**src/rtl/clk_div_prog_if.sv**
```systemverilog
// clk_div_prog_if: run enables, divisor-load handshake and per-channel outputs of clk_div_prog
interface clk_div_prog_if #(
  parameter int N_CH  = 4,
  parameter int DIV_W = 27
);
  localparam int CH_W = N_CH > 1 ? $clog2(N_CH) : 1;
  logic [N_CH-1:0]  en;
  logic             cfg_valid;
  logic [CH_W-1:0]  cfg_ch;
  logic [DIV_W-1:0] cfg_half;
  logic             cfg_ready;
  logic [N_CH-1:0]  clk_out;
  logic [N_CH-1:0]  tick;
  modport master (output en, cfg_valid, cfg_ch, cfg_half, input cfg_ready, clk_out, tick);
  modport slave (input en, cfg_valid, cfg_ch, cfg_half, output cfg_ready, clk_out, tick);
endinterface

```
**src/rtl/clk_div_prog.sv**
```systemverilog
// clk_div_prog: N_CH programmable glitch-free clock dividers; CLKDIV_SYNC_EN adds a sync input for phase alignment
module clk_div_prog #(
  parameter int N_CH         = 4,
  parameter int FREQ_IN      = 100000000,
  parameter int FREQ_OUT     = 30,
  parameter int DIV_W        = 27,
  parameter int DEFAULT_HALF = FREQ_IN / (2 * FREQ_OUT)
) (
  input logic clk_in,
  input logic reset,
`ifdef CLKDIV_SYNC_EN
  input logic sync,
`endif
  clk_div_prog_if.slave bus
);
  logic [N_CH-1:0] w_pend;
  logic            w_sync;
`ifdef CLKDIV_SYNC_EN
  assign w_sync = sync;
`else
  assign w_sync = 1'b0;
`endif
  // out-of-range channel numbers are always accepted and simply dropped
  assign bus.cfg_ready = (32'(bus.cfg_ch) < N_CH) ? ~w_pend[bus.cfg_ch] : 1'b1;
  genvar g;
  generate
    for (g = 0; g < N_CH; g++) begin : g_ch
      logic [DIV_W-1:0] r_cnt, r_half, r_pend_val;
      logic             r_pend, r_clk, r_tick;
      logic [DIV_W-1:0] w_hm1;
      logic             w_bound, w_load;
      // a half-period of 0 is treated as 1 so the counter always wraps
      assign w_hm1   = (r_half == '0) ? '0 : r_half - DIV_W'(1);
      assign w_bound = r_cnt == w_hm1;
      assign w_load  = bus.cfg_valid && bus.cfg_ready && (32'(bus.cfg_ch) == g);
      assign w_pend[g]      = r_pend;
      assign bus.clk_out[g] = r_clk;
      assign bus.tick[g]    = r_tick;
      // counter, output toggle and deferred divisor update; new half only lands on a boundary or while idle
      always_ff @(posedge clk_in) begin
        if (reset) begin
          r_cnt      <= '0;
          r_half     <= DIV_W'(DEFAULT_HALF);
          r_pend_val <= '0;
          r_pend     <= 1'b0;
          r_clk      <= 1'b0;
          r_tick     <= 1'b0;
        end else begin
          if (w_load) begin
            r_pend     <= 1'b1;
            r_pend_val <= bus.cfg_half;
          end
          if (w_sync || !bus.en[g]) begin
            r_cnt  <= '0;
            r_clk  <= 1'b0;
            r_tick <= 1'b0;
            if (r_pend) begin
              r_half <= r_pend_val;
              r_pend <= 1'b0;
            end
          end else if (w_bound) begin
            r_cnt  <= '0;
            r_clk  <= ~r_clk;
            r_tick <= ~r_clk;
            if (r_pend) begin
              r_half <= r_pend_val;
              r_pend <= 1'b0;
            end
          end else begin
            r_cnt  <= r_cnt + DIV_W'(1);
            r_tick <= 1'b0;
          end
        end
      end
    end
  endgenerate
endmodule

```
**src/flat_wrapper.sv**
```systemverilog
// flat-port wrapper written by rule: the top's interface ports become plain ports
module clk_div_prog_flat 
#(
  parameter int N_CH         = 4,
  parameter int FREQ_IN      = 100000000,
  parameter int FREQ_OUT     = 30,
  parameter int DIV_W        = 27,
  parameter int DEFAULT_HALF = FREQ_IN / (2 * FREQ_OUT)
)
  (clk_in, reset, bus_en, bus_cfg_valid, bus_cfg_ch, bus_cfg_half, bus_cfg_ready, bus_clk_out, bus_tick);
  clk_div_prog_if #(.N_CH(N_CH), .DIV_W(DIV_W)) bus_i ();
  input logic clk_in;
  input logic reset;
  input wire logic [$bits(bus_i.en)-1:0] bus_en;
  input wire logic [$bits(bus_i.cfg_valid)-1:0] bus_cfg_valid;
  input wire logic [$bits(bus_i.cfg_ch)-1:0] bus_cfg_ch;
  input wire logic [$bits(bus_i.cfg_half)-1:0] bus_cfg_half;
  output wire logic [$bits(bus_i.cfg_ready)-1:0] bus_cfg_ready;
  output wire logic [$bits(bus_i.clk_out)-1:0] bus_clk_out;
  output wire logic [$bits(bus_i.tick)-1:0] bus_tick;
  assign bus_i.en = bus_en;
  assign bus_i.cfg_valid = bus_cfg_valid;
  assign bus_i.cfg_ch = bus_cfg_ch;
  assign bus_i.cfg_half = bus_cfg_half;
  assign bus_cfg_ready = bus_i.cfg_ready;
  assign bus_clk_out = bus_i.clk_out;
  assign bus_tick = bus_i.tick;
  clk_div_prog #(.N_CH(N_CH), .FREQ_IN(FREQ_IN), .FREQ_OUT(FREQ_OUT), .DIV_W(DIV_W), .DEFAULT_HALF(DEFAULT_HALF)) u_core (.clk_in(clk_in), .reset(reset), .bus(bus_i));
endmodule
```
**config.mk**
```make
export PLATFORM = ihp-sg13g2
export DESIGN_NAME = clk_div_prog_flat
export DESIGN_NICKNAME = d
export VERILOG_FILES = /design/src/rtl/clk_div_prog_if.sv /design/src/rtl/clk_div_prog.sv /design/src/flat_wrapper.sv
export SDC_FILE = /design/constraint.sdc
export NUM_CORES = 1
export LEC_CHECK = 0
export ABC_CLOCK_PERIOD_IN_PS = 6550
export BUFFER_PORTS_ARGS = -buffer_cell sg13g2_buf_1
export CORE_MARGIN = 20
export CORE_UTILIZATION = 50
export DETAILED_ROUTE_END_ITERATION = 7
export GPL_ROUTABILITY_DRIVEN = 0
export PLACE_DENSITY = 0.66
export SLEW_MARGIN = 20
export SYNTH_ARGS = -nofsm -noshare
export SYNTH_HDL_FRONTEND = slang
export SYNTH_SLANG_ARGS = --single-unit
```
**constraint.sdc**
```tcl
create_clock -name clk_in -period 6.55 [get_ports clk_in]
set_clock_uncertainty 0.05 [all_clocks]
set_input_delay 1.31 -clock clk_in [delete_from_list [all_inputs] [get_ports clk_in]]
set_output_delay 1.31 -clock clk_in [all_outputs]
set_load 0.005 [all_outputs]
```
==> After elaboration in Yosys (flattened, before gate mapping) <==
Index checks and enable logic that the tools add are counted.
{ "word_totals": {"ff_bits": 336, "input_bits": 36, "output_inout_bits": 9} }
{ "classes": {"addsub": 8, "n_lt_le_gt_ge": 1, "eq_ne": 11, "muxes": 34, "bitwise": 13, "reduce_logical": 22} }
{ "op_table": {"columns": ["op", "n"], "rows": [
  ["$mux W27", 16],
  ["$add A27 B1 Y27 const B", 4],
  ["$eq A27 B27 Y1", 4],
  ["$logic_not A27 Y1", 4],
  ["$sub A27 B1 Y27 const B", 4],
  ["$reduce_or A3 Y1", 8],
  ["$mux W1", 17],
  ["$not A1 Y1", 13],
  ["$ne A2 B1 Y1 const B", 4],
  ["$reduce_or A2 Y1", 4],
  ["$logic_and A1 B1 Y1", 5],
  ["$eq A2 B2 Y1 const B", 2],
  ["$lt A2 B3 Y1 const B", 1],
  ["$bmux W1 S2", 1],
  ["$eq A2 B1 Y1 const B", 1],
  ["$logic_not A2 Y1", 1]
]} }

==> Logic depth before layout (Yosys ltp) <==
Gate-level depths: netlist of the first run.
{ "depth": {"depth_word": 9, "mapped_depth": 18, "mapped_depth_nobuf": 10} }

==> Worst setup path before layout of the first run <==
OpenSTA, ideal clock, no wires.
{ "synth_timing": {"path_type": "in2out", "startpoint": "in bus_cfg_ch[1]", "endpoint": "out bus_cfg_ready", "arrival_time_ps": 1692, "t_required_ps": 5190, "slack_ps": 3498, "cell_stages": 3, "path_buffers": 1, "path_cell_list": "buf_1 -> mux4_1 -> inv_1"} }
{ "synth_via": {"elab_chain_len": 3} }
{ "synth_rtl": {"columns": ["item", "line", "source"], "rows": [
  ["start, declared", "flat_wrapper.sv:16", "input wire logic [$bits(bus_i.cfg_ch)-1:0] bus_cfg_ch;"],
  ["$bmux W1 S2", "clk_div_prog.sv:24", "assign bus.cfg_ready = (32'(bus.cfg_ch) < N_CH) ? ~w_pend[bus.cfg_ch] : 1'b1;"],
  ["$mux W1 (implied by the code)", "clk_div_prog.sv:24", null],
  ["$not A1 Y1", "clk_div_prog.sv:24", null],
  ["end, declared", "flat_wrapper.sv:18", "output wire logic [$bits(bus_i.cfg_ready)-1:0] bus_cfg_ready;"]
]} }
No other way between the ends. The select of a mux whose other input is x is not followed.

==> Worst setup path in the final report of the first run <==
{ "layout_timing": {"startpoint": "reg u_core.g_ch[0].r_half[4]", "endpoint": "reg u_core.g_ch[0].r_half[23]"} }
{ "layout_via": {"elab_chain_len": 4} }
{ "layout_rtl": {"columns": ["item", "line", "source"], "rows": [
  ["start, declared", "clk_div_prog.sv:28", "logic [DIV_W-1:0] r_cnt, r_half, r_pend_val;"],
  ["start signal, assigned", "clk_div_prog.sv:43", "r_half <= DIV_W'(DEFAULT_HALF);"],
  ["start signal, assigned", "clk_div_prog.sv:58", "r_half <= r_pend_val;"],
  ["start signal, assigned", "clk_div_prog.sv:66", "r_half <= r_pend_val;"],
  ["$sub A27 B1 Y27 or $logic_not A27 Y1 (tied branches)", "clk_div_prog.sv:33", "assign w_hm1 = (r_half == '0) ? '0 : r_half - DIV_W'(1);"],
  ["$mux W27 *", "clk_div_prog.sv:33", null],
  ["$eq A27 B27 Y1 *", "clk_div_prog.sv:34", "assign w_bound = r_cnt == w_hm1;"],
  ["$ne A2 B1 Y1 (no source line) *", null, null]
]} }
Mark *: on every way between the ends. The rest lies on a longest branch, timed or not.
A chain may end at the register's enable or synchronous reset.

==> impl_summary.md, run 1 <==
Floorplan
The die extent in x is roughly 320 microns. The number of placement rows is 73. The I/O pin count is 45.

Measured along the y axis, the die boundary spans about 320 microns. The standard cell core area is a little under 80000 sq um. For this configuration, the core starts out at a cell density of 0.508. The number of well taps is 0.

The die area is around 100000 sq um.

Clock tree
The CTS clock-pin slew for the worst setup and hold paths is 0.03 ns. The number of setup buffers added after CTS is 0. The maximum clock insertion buffer count is 3. The number of hold buffers added after CTS was 0.

For this design, the sink count on the clock tree is 336. The post-cts gate resize count is 0. Buffers inserted during clock tree synthesis total between 50 and 60. The clock network latency to the later pin of the worst-skew pair is between 0.2 and 0.3 ns. The CTS tree is done. The level count of the clock H-tree is 3. The clock tree root driver cell is sg13g2_buf_16.

STA
The number of setup violations in the final report is 0. The final max-slew violation count is 0. The final-report hold violation count is 0. For the pin with the worst max-slew slack, the measured transition is 0.541 ns. The final setup TNS is 0 ns. Static timing analysis puts the maximum clock frequency at approximately 280 MHz. The number of max-fanout violations in the final report is 0. Setup repair after global routing left no endpoint under its margin.

The worst pin sits at a relative slew slack of 0.784. The final critical-path required period is ~3.6 ns. The final critical-path share of the clock period is 0.545.

Synth
The number of synthesis warnings is 1. In the synthesized netlist the dominant register cell turns out to be sg13g2_dfrbpq_1. By area the synthesized netlist is led by sg13g2_dfrbpq_1, sg13g2_nand2_1, sg13g2_mux2_1.

The post-synth design cell area is between 30000 and 40000 sq um. The number of different library cells in the post-synthesis netlist is 38. The synthesized design spends more area on one cell type than any other, namely sg13g2_dfrbpq_1. The share of the synthesized area in the top cell type is 0.421. In this run the mean area of a mapped cell was roughly 15 sq um. Of the synthesized area, sequential elements account for 0.421. The number of instances in the synthesized netlist is approximately 2600.

In this run, synthesis produced a sequential element count of 336.

Worst setup path
The longest individual stage delay on the worst path is ~0.49 ns. The critical path startpoint category is a register. The worst setup path is captured at a register.

The critical path in this run is classified as register to register. Traced cell by cell, the critical path runs through nor4_1 > nand4_1 > nor3_1 > buf_1 > nor2_1 > a221oi_1 > and4_1 > and4_1 > nand4_1 > a21oi_2 > buf_1 > buf_1 > mux2_1. For this design, the slowest cell found on the critical path is sg13g2_nand4_1.

The start point of the critical path is u_core.g_ch[0].r_half[4]. The cell that appears most often on the critical path is sg13g2_buf_1. The data arrival time of the critical path is roughly 3.7 ns. For the worst setup path, the data required time is around 6.7 ns. The internal reg-to-reg setup slack is 2.98 ns. The critical-path maximum fanout is 8.

The startpoint identified for the worst register-to-register timing path is u_core.g_ch[0].r_half[4].

Layout
The share of final-layout standard cells stronger than drive strength 1 is 0.0362. The number of diodes is 0. After routing the design area is 41700 sq um. Measured on the finished design, the core utilization comes to 0.542. The net count of the finished layout is approximately 2800.

Relative to the synthesized area, the layout overhead comes to 6.86%.

Power and ir drop
For this design the static power due to leakage is around 2.4 uW. VDD sags by at most 0.00279 V. In this run the power density over the cells is 116 nW/um^2.

Routing
The mean routed wirelength per cell is around 25 microns. The first routing iteration left around 740 violations. After detailed routing, the total wire length is between 70000 and 80000 microns. The vias after detailed routing is between 15000 and 20000. The number of remaining DRC errors is 0. After detailed routing, the number of vias per cell comes to approximately 6.0. The count of nets left with antenna violations once routing finished came out at 0. Before antenna repair, the detailed router went through 7 iterations.

Placed design
The cell area after placement is about 40000 sq um. The detailed-placement wirelength estimate is between 50000 and 60000 microns. Input and output buffers added on the ports amount to 44.

GRT
The largest net degree at the start of global routing is 9. Global routing finished with a remaining overflow of 0. The initial antenna violation count is 0. The number of global-route vias before repair is between 15000 and 20000.

The first global-routing pass estimated 110000 microns of wire. Across every metal layer, demand over resource in global routing totals 0.0890.

Run
Max-cap violations in this run came to 0.

Min path
The path type of the worst min-delay path is register to register. The worst hold path begins at u_core.g_ch[1].r_clk.

Status
The flow ran to the end, and the final reports show no timing, DRC or antenna violations.
-- power by group --
part / switching, uW / internal [uW] / total [uW]
registers: 20.1 / 2780 / 2800
logic: 108 / 50.3 / 159
clock network: 630 / 1260 / 1900
-- cell usage after synthesis, drive strengths merged, types with 2 or more instances --
cell type    n
or3         14
inv         65
or2         74
buf        371
xnor2      122
and3        17
nor4        50
xor2        73
mux2       104
a21oi      178
nand2b      40
and2        35
nand3b      23
nand3       61
and4        38
nand2      292
nor2       233
dfrbpq     336
a22oi       29
a21o        15
o21ai       79
or4         21
nor2b      108
nor3        96
nand4       58
a221oi      17
mux4         2
-- sequential cells by signal, summed over array words and instances, names as in the netlist --
signal                  flops
u_core.g_ch.r_clk           4
u_core.g_ch.r_pend          4
u_core.g_ch.r_pend_val    108
u_core.g_ch.r_cnt         108
u_core.g_ch.r_half        108
u_core.g_ch.r_tick          4
-- cells by family (layout without fill, tap and decap cells) --
group / Yosys count / in the layout / synth area share
xor+xnor: 195 / 195 / 0.0725
buf+inv: 436 / 309 / 0.104
simple gates: 1160 / 1160 / 0.273
mux: 106 / 106 / 0.0503
flops: 336 / 336 / 0.421
other cells: 1 / 336 / 0.000186
compound gates: 318 / 318 / 0.0791
-- stage by stage --
step / hold WS (ns) / power [uW] / setup slack, ns / cells
after floorplan: 0.209 / 2940 / 3.50 / 2887
after CTS: 0.238 / 4880 / 2.98 / 2760
after global routing: 0.249 / 4970 / 2.65 / 2760
after global placement: 0.232 / 2980 / 3.11 / 2703
final: 0.229 / 4860 / 2.98 / 2760
after detailed placement: 0.229 / 2980 / 3.00 / 2703
-- metal layers --
layer / GRT usage / routed length, microns / vias to the layer above
Metal3: 0.138 / 29700 / 398
Metal4: 0.00321 / 2680 / 7
Metal5: 0 / 17 / -
Metal2: 0.224 / 37900 / 7506
Metal1: - / - / 8750
-- area by class of cell --
cell class,instances,area [sq um]
Fill cell,4287,35200
Multi-Input combinational cell,1779,18600
Sequential cell,336,16500
Clock buffer,57,2590
Tie cell,336,2440
Timing Repair Buffer,187,1360
Inverter,65,354
-- worst paths after layout --
path,endpoint,depth (start not counted)
setup / recovery,u_core.g_ch[0].r_half[23],13
setup reg to reg,u_core.g_ch[0].r_half[23],13
hold reg to reg,u_core.g_ch[1].r_tick,1
hold / removal,u_core.g_ch[1].r_tick,1
-- layout by cell type (no fill, tap or decap), drive strengths merged, types with 65 or more instances in the layout --
master and count:
a21oi 178, o21ai 79, xnor2 122, dfrbpq 336
or2 74, xor2 73, buf 244, inv 65
nand2 292, nor2 233, tiehi 336, nor3 96
nor2b 108, mux2 104
-- critical path, delay by kind of cell (launching register included) --
kind            cells  cell delay, ns
compound gates      2            0.33
buf+inv             3            0.68
mux                 1            0.21
simple gates        7            1.95
flops               1            0.22
(Power assumes the default switching activity.)
==> run 2, diff against run 1 <==
--- a/config.mk
+++ b/config.mk
@@ -5,7 +5,7 @@
 export SDC_FILE = /design/constraint.sdc
 export NUM_CORES = 1
 export LEC_CHECK = 0
-export ABC_CLOCK_PERIOD_IN_PS = 6550
+export ABC_CLOCK_PERIOD_IN_PS = 3700
 export BUFFER_PORTS_ARGS = -buffer_cell sg13g2_buf_1
 export CORE_MARGIN = 20
 export CORE_UTILIZATION = 50
==> constraint.sdc (replaced) <==
create_clock -name clk_in -period 3.7 [get_ports clk_in]
set_clock_uncertainty 0.05 [all_clocks]
set_input_delay 0.74 -clock clk_in [delete_from_list [all_inputs] [get_ports clk_in]]
set_output_delay 0.74 -clock clk_in [all_outputs]
set_load 0.005 [all_outputs]
==> impl_summary.md, run 2 (same netlist as run 1, synthesis figures left out) <==
Routing
In this run the remaining antenna-violating nets after routing total 0. Dividing the detail-routed via count by the number of cells gives ~6. In the routed design, unresolved DRC markers number 0.

The first routing iteration left approximately 900 violations. The post-route Metal2 wirelength is ~39000 microns. Summed over all nets, wire length on Metal4 after detailed routing comes to approximately 2600 microns. The first detailed-routing pass took 4 iterations. Summed over all layers, the routed wires come to 71100 microns. Dividing the detail-routed wire length by the instance count gives about 26 microns. The sum of Metal3 wire segment lengths after detailed routing is 29600 microns. The vias after detailed routing is 16691.

Placed design
In this run, placement finished with an instance count of around 2700. The HPWL after detailed placement is between 50000 and 60000 microns. Port buffering added 44 buffers.

GRT
Across every metal layer, demand over resource in global routing totals 0.0905. In the global route stage, Metal4 resource usage came out at 0.000918. Global routing finished with a remaining overflow of 0. The first-pass GRT wire length is about 110000 microns. The global routing Metal3 resource utilization is 0.137.

The number of global-route vias before repair is 16786. After global routing, the most crowded layer is Metal2. The initial antenna violation count is 0. In the global route stage, Metal2 resource usage came out at 0.235. Entering global routing, the biggest net connects 9 pins.

Clock tree
The clock network latency to the later pin of the worst-skew pair is around 0.28 ns. In this run the number of H-tree levels came out at 3. After clock tree synthesis, the clock-pin slew on the worst setup and hold paths is 0.03 ns. After clock tree synthesis, the setup repair step added 0 buffers.

Post-CTS repair changed the size of 0 cells. The post-cts hold buffer count is 0. The clock net sink count is 336. The clock buffer count from CTS is slightly above 50. The maximum clock insertion buffer count is 3. The clock tree root driver cell is sg13g2_buf_16. TritonCTS built the clock tree.

STA
The number of max-fanout violations in the final report is 0. The actual transition at the worst max-transition pin is ~0.6 ns. In this run the tightest slew margin relative to its limit is 0.763. The final setup TNS is 0 ns.

The final-report hold violation count is 0. The final critical-path share of the clock period is 0.856. Setup repair after global routing left no endpoint under its margin. The highest achievable clock rate is 316 MHz. The minimum hold slack is between 0.2 and 0.25 ns.

Counting I/O delays and the setup requirement, the final critical path takes 3.17 ns. The final max-slew violation count came to 0. Setup violations remaining at the end of the flow were counted as 0.

Status
The run finished with clean final reports.

Floorplan
The standard cell core area is a little under 80000 sq um. The I/O pin count is 45. The floorplan has between 70 and 80 rows. The die is between 300 and 400 microns tall. The initial cell density of the core is 0.508.

The die is 320 microns wide. The die area is just over 100000 sq um. The number of well taps is 0.

Worst setup path
The critical path buffer and inverter count is 3. The kind of critical path is register to register. For the worst setup path, the data required time is approximately 3.8 ns. Traced cell by cell, the critical path runs through nor3_1 > nand4_1 > nor3_2 > buf_1 > mux2_1 > a22oi_1 > nand4_1 > nor4_2 > o21ai_1 > buf_1 > buf_1 > nor3_1 > a21oi_1. The library cell contributing the largest single delay on the critical path is sg13g2_o21ai_1. In this design, the critical path's most frequently occurring cell is sg13g2_buf_1. For the worst setup path, the data arrival time is between 3 and 4 ns.

The endpoint type of the worst setup path is a register. On the critical path the largest part of the delay comes from simple AND/OR/NAND/NOR gates. Of all nets on the critical path, the largest fanout is 8. For this run, the slowest stage of the critical path takes roughly 0.37 ns. The worst setup path is launched from a register.

Layout
Relative to the synthesized area, the layout overhead comes to 7.17%. The final core area utilization is 0.544. Of the cells placed in the final design, the portion with a size suffix greater than 1 is 0.0378. The number of diodes is 0. The net count of the finished layout is 2807. The top cell types in the final layout, fill and taps aside, are sg13g2_dfrbpq_1, sg13g2_tiehi, sg13g2_nand2_1, sg13g2_nor2_1, sg13g2_buf_1. The largest registers in the layout are u_core.g_ch.r_cnt x108, u_core.g_ch.r_half x108, u_core.g_ch.r_pend_val x108. The final instance count without filler cells is roughly 2800.

Power and ir drop
The internal portion of the total power is ~7300 uW. The switching fraction of total power is 0.157. The combinational cell fraction of total power is 0.033. The sequential share of power is 0.577.

The power dissipated by switching net loads is 1350 uW. Summed over all cells, the static leakage comes to 2.36 uW. The power share of the clock group is 0.390.

The maximum vdd ir drop is 0.00640 V. The power density of the placed cells is 206 nW/um^2.

Run
The tool flagged a number of max-cap violations equal to 0.

Min path
The path type of the worst min-delay path is register to register.
## run 2: changes by cell type in the layout (fill, tap and decap cells not counted), sizes merged
cell	before	now
buf	244	259
## run 2: final cells by class
type	instances	area, sq um
Sequential cell	336	16500
Multi-Input combinational cell	1779	18600
Timing Repair Buffer	202	1480
Tie cell	336	2440
Fill cell	4329	35100
Inverter	65	354
Clock buffer	57	2590
## run 2: path summary, 6_finish.rpt
| kind | startpoint | end | slack [ns] | cells after the start |
|---|---|---|---|---|
| worst max-delay path | u_core.g_ch[2].r_half[19] | u_core.g_ch[2].r_half[20] | 0.53 | 13 |
| worst min-delay path | u_core.g_ch[0].r_clk | u_core.g_ch[0].r_tick | 0.23 | 1 |
| worst max register to register | u_core.g_ch[2].r_half[19] | u_core.g_ch[2].r_half[20] | 0.53 | 13 |
| worst min register to register | u_core.g_ch[0].r_clk | u_core.g_ch[0].r_tick | 0.23 | 1 |
## run 2: power groups by stage
stage	clock network (uW)	logic (uW)	registers [uW]
after floorplan	0	231	4980
final	3360	286	4960
after global placement	0	276	5000
after CTS	3390	282	4960
after global routing	3530	323	4970
after detailed placement	0	280	5000
## run 2: routing by layer
metal	vias to the layer above	part of all wire
Metal1	8779	-
Metal2	7491	0.55
Metal3	419	0.42
Metal4	2	0.037
Metal5	-	0.00039
## run 2: metrics by stage
step | power [uW] | setup slack, ns | area, sq um
3_3_place_gp | 5280 | 0.570 | 39300
3_5_place_dp | 5280 | 0.537 | 39300
2_1_floorplan | 5210 | 1.46 | 41500
4_1_cts | 8640 | 0.525 | 41900
6_report | 8610 | 0.531 | 41900
5_1_grt | 8820 | 0.206 | 41900
==> run 3, diff against run 2 <==
--- a/config.mk
+++ b/config.mk
@@ -5,13 +5,13 @@
 export SDC_FILE = /design/constraint.sdc
 export NUM_CORES = 1
 export LEC_CHECK = 0
-export ABC_CLOCK_PERIOD_IN_PS = 3700
+export ABC_CLOCK_PERIOD_IN_PS = 4000
 export BUFFER_PORTS_ARGS = -buffer_cell sg13g2_buf_1
 export CORE_MARGIN = 20
-export CORE_UTILIZATION = 50
+export CORE_UTILIZATION = 45
 export DETAILED_ROUTE_END_ITERATION = 7
 export GPL_ROUTABILITY_DRIVEN = 0
-export PLACE_DENSITY = 0.66
+export PLACE_DENSITY = 0.6
 export SLEW_MARGIN = 20
 export SYNTH_ARGS = -nofsm -noshare
 export SYNTH_HDL_FRONTEND = slang
==> constraint.sdc (replaced) <==
create_clock -name clk_in -period 4 [get_ports clk_in]
set_clock_uncertainty 0.05 [all_clocks]
set_input_delay 0.8 -clock clk_in [delete_from_list [all_inputs] [get_ports clk_in]]
set_output_delay 0.8 -clock clk_in [all_outputs]
set_load 0.005 [all_outputs]
==> impl_summary.md, run 3 (same netlist as run 1, synthesis figures left out) <==
Layout
From synthesis to final layout, the design area changed by 6.98%. Of the cells placed in the final design, the portion with a size suffix greater than 1 is 0.0380. The storage element area is around 16000 sq um. The count of filler cells inserted in the layout is 5031. The final layout contains approximately 2800 nets. The largest registers in the layout are u_core.g_ch.r_cnt x108, u_core.g_ch.r_half x108, u_core.g_ch.r_pend_val x108. In the layout the commonest cells are sg13g2_dfrbpq_1, sg13g2_tiehi, sg13g2_nand2_1, sg13g2_nor2_1, sg13g2_buf_1. Measured on the finished design, the core utilization comes to 0.488. 0 antenna diodes ended up in the layout.

The multi-input combinational cells in the finished layout cover a total of about 19000 sq um.

STA
For this run, the top clock speed supported by timing is roughly 290 MHz. Hold is met by 0.231 ns. Setup repair after global routing left no endpoint under its margin.

The final critical-path required period is around 3.4 ns. The max-slew headroom at the worst pin is 0.776. The final-report hold violation count came to 0. Summed over all failing endpoints, the final setup total negative slack is 0 ns. The final critical-path share of the clock period is 0.857. The actual transition at the worst max-transition pin is around 0.56 ns. The final max-slew violation count is 0. The number of max-fanout violations in the final report is 0. Setup violations remaining at the end of the flow were counted as 0. Once routing completed, OpenROAD measured the worst setup slack at between 0.5 and 0.6 ns.

Floorplan
In this run the core area contains between 70 and 80 standard-cell rows. The standard cell core area is about 86000 sq um. The die area is around 110000 sq um. The die extent in x is 335 microns. The number of well taps is 0.

The floorplan step set the die height to between 300 and 400 microns. The initial cell density of the core is 0.456. Pin placement for this block handled 45 I/O pins.

Power and ir drop
The power share of the clock group is 0.391. Dividing total power by cell area gives a power density of about 190 nW/um^2. The share of total power dissipated in sequential elements is 0.576. In this run the static leakage power is ~2.9 uW. The combinational cell fraction of total power is 0.033. The internal power summed over all cells is approximately 6700 uW. The overall power of the completed layout is around 8000 uW.

The switching fraction of total power is 0.158. The power dissipated by switching net loads is 1260 uW. The worst-case IR drop observed on VDD is roughly 0.0043 V.

Routing
After detailed routing, the number of vias per cell comes to 6.06. The sum of Metal3 wire segment lengths after detailed routing is around 31000 microns. The post-route Metal2 wirelength is 38700 microns.

Dividing the detail-routed wire length by the instance count gives around 26 microns. The detail route stage leaves a number of antenna-violating nets equal to 0. The first detailed-routing pass ran for 4 iterations.

The Metal4 wire length is 2400 microns. The first routing iteration left 896 violations. For this block, the via count after detailed routing is about 17000.

The wire length after detailed routing is slightly above 70000 microns. The number of remaining DRC errors is 0.

Run
The number of violations of the max-capacitance limit is 0.

Worst setup path
The worst setup path is launched from a register. Across all register-to-register paths, the minimum setup slack is roughly 0.57 ns. The critical path is of the register to register type.

The end of the worst register-to-register path is u_core.g_ch[0].r_half[4]. The startpoint of the worst-slack reg-to-reg timing path is u_core.g_ch[0].r_half[0]. STA classifies the critical path endpoint as a register. The number of cells traversed by the worst register-to-register path is 12. For the worst setup path, the data required time is 4.11 ns. Data on the critical path arrives at its endpoint at between 3 and 4 ns. The critical-path maximum fanout is 8.

Clock tree
Once the clock tree was built, the setup fixing pass inserted 0 buffers. Buffers inserted to repair hold after CTS numbered 0. The level count of the clock H-tree is 3. The clock tree root driver cell is sg13g2_buf_16. After clock tree synthesis, the clock-pin slew on the worst setup and hold paths is roughly 0.030 ns.

The post-cts gate resize count is 0. In this run the deepest clock path goes through 3 buffers. The CTS tree is done. The clock buffer count from CTS is between 50 and 60. The clock net sink count is around 340.

The later pin in the worst-skew pair is clocked with a latency of about 0.28 ns.

Placed design
The number of I/O port buffers is 44. Once detailed placement completed, the half-perimeter wirelength came to roughly 56000 microns. Before CTS, the worst setup slack after placement is between 0.6 and 0.7 ns.

Min path
The cell depth of the worst hold path is 1. The worst min-delay path endpoint is u_core.g_ch[1].r_tick. The min-delay analysis places its worst path in the category register to register. The hold path startpoint is u_core.g_ch[1].r_clk.

GRT
Entering global routing, the biggest net connects 9 pins. The first-pass GRT wire length is roughly 110000 microns. Global routing finished with a remaining overflow of 0. The number of global-route vias before repair was between 15000 and 20000. The combined global-route utilization of all metal layers is 0.0831. The initial antenna violation count is 0.

Status
The run finished with clean final reports.
## run 3: cell type report
| type | count | share of cell area |
|---|---|---|
| Tie cell | 336 | 0.0584 |
| Inverter | 65 | 0.00847 |
| Timing Repair Buffer | 191 | 0.0335 |
| Multi-Input combinational cell | 1779 | 0.444 |
| Clock buffer | 57 | 0.0619 |
| Sequential cell | 336 | 0.394 |
## run 3: worst max-delay path by stage
stage          cells past startpoint                   endpoint                     start  slack [ns]
2_1_floorplan                     18   u_core.g_ch[3].r_cnt[26]   u_core.g_ch[3].r_cnt[2]        1.76
4_1_cts                           12  u_core.g_ch[0].r_half[23]  u_core.g_ch[0].r_half[0]        0.65
3_5_place_dp                      12  u_core.g_ch[0].r_half[23]  u_core.g_ch[0].r_half[0]        0.66
3_3_place_gp                      11  u_core.g_ch[3].r_half[23]  u_core.g_ch[3].r_half[0]        0.73
5_1_grt                           12  u_core.g_ch[0].r_half[23]  u_core.g_ch[0].r_half[0]        0.39
6_report                          12   u_core.g_ch[0].r_half[4]  u_core.g_ch[0].r_half[0]        0.57
## run 3: layer usage
layer / part of all wire / global-route usage / up-vias
Metal4: 0.033 / 0.000721 / 8
Metal1: - / - / 8768
Metal3: 0.43 / 0.129 / 409
Metal5: 0.00033 / 0 / -
Metal2: 0.54 / 0.211 / 7578
## run 3: stage by stage
| stage | instances | instance area, sq um |
|---|---|---|
| floorplan | 2887 | 41500 |
| CTS | 2764 | 41800 |
| global route | 2764 | 41800 |
| finish | 2764 | 41800 |
| detailed placement | 2707 | 39200 |
| global placement | 2707 | 39200 |
## run 3: critical path: stages, from the launching register on
cell and delay, ns:
sg13g2_dfrbpq_1 0.22, sg13g2_nor3_1 0.31, sg13g2_nand4_1 0.47, sg13g2_nor3_1 0.46, sg13g2_nor2_1 0.13, sg13g2_a221oi_1 0.10
sg13g2_and4_1 0.18, sg13g2_and4_1 0.13, sg13g2_nand4_1 0.34, sg13g2_a21oi_2 0.32, sg13g2_buf_2 0.21, sg13g2_buf_1 0.18
sg13g2_mux2_1 0.19
## run 3: power by group through the flow
stage	sequential (uW)	clock, uW	combinational [uW]
floorplan	4600	0	214
global placement	4630	0	256
detailed placement	4630	0	259
CTS	4590	3160	260
global route	4600	3280	297
finish	4590	3120	262
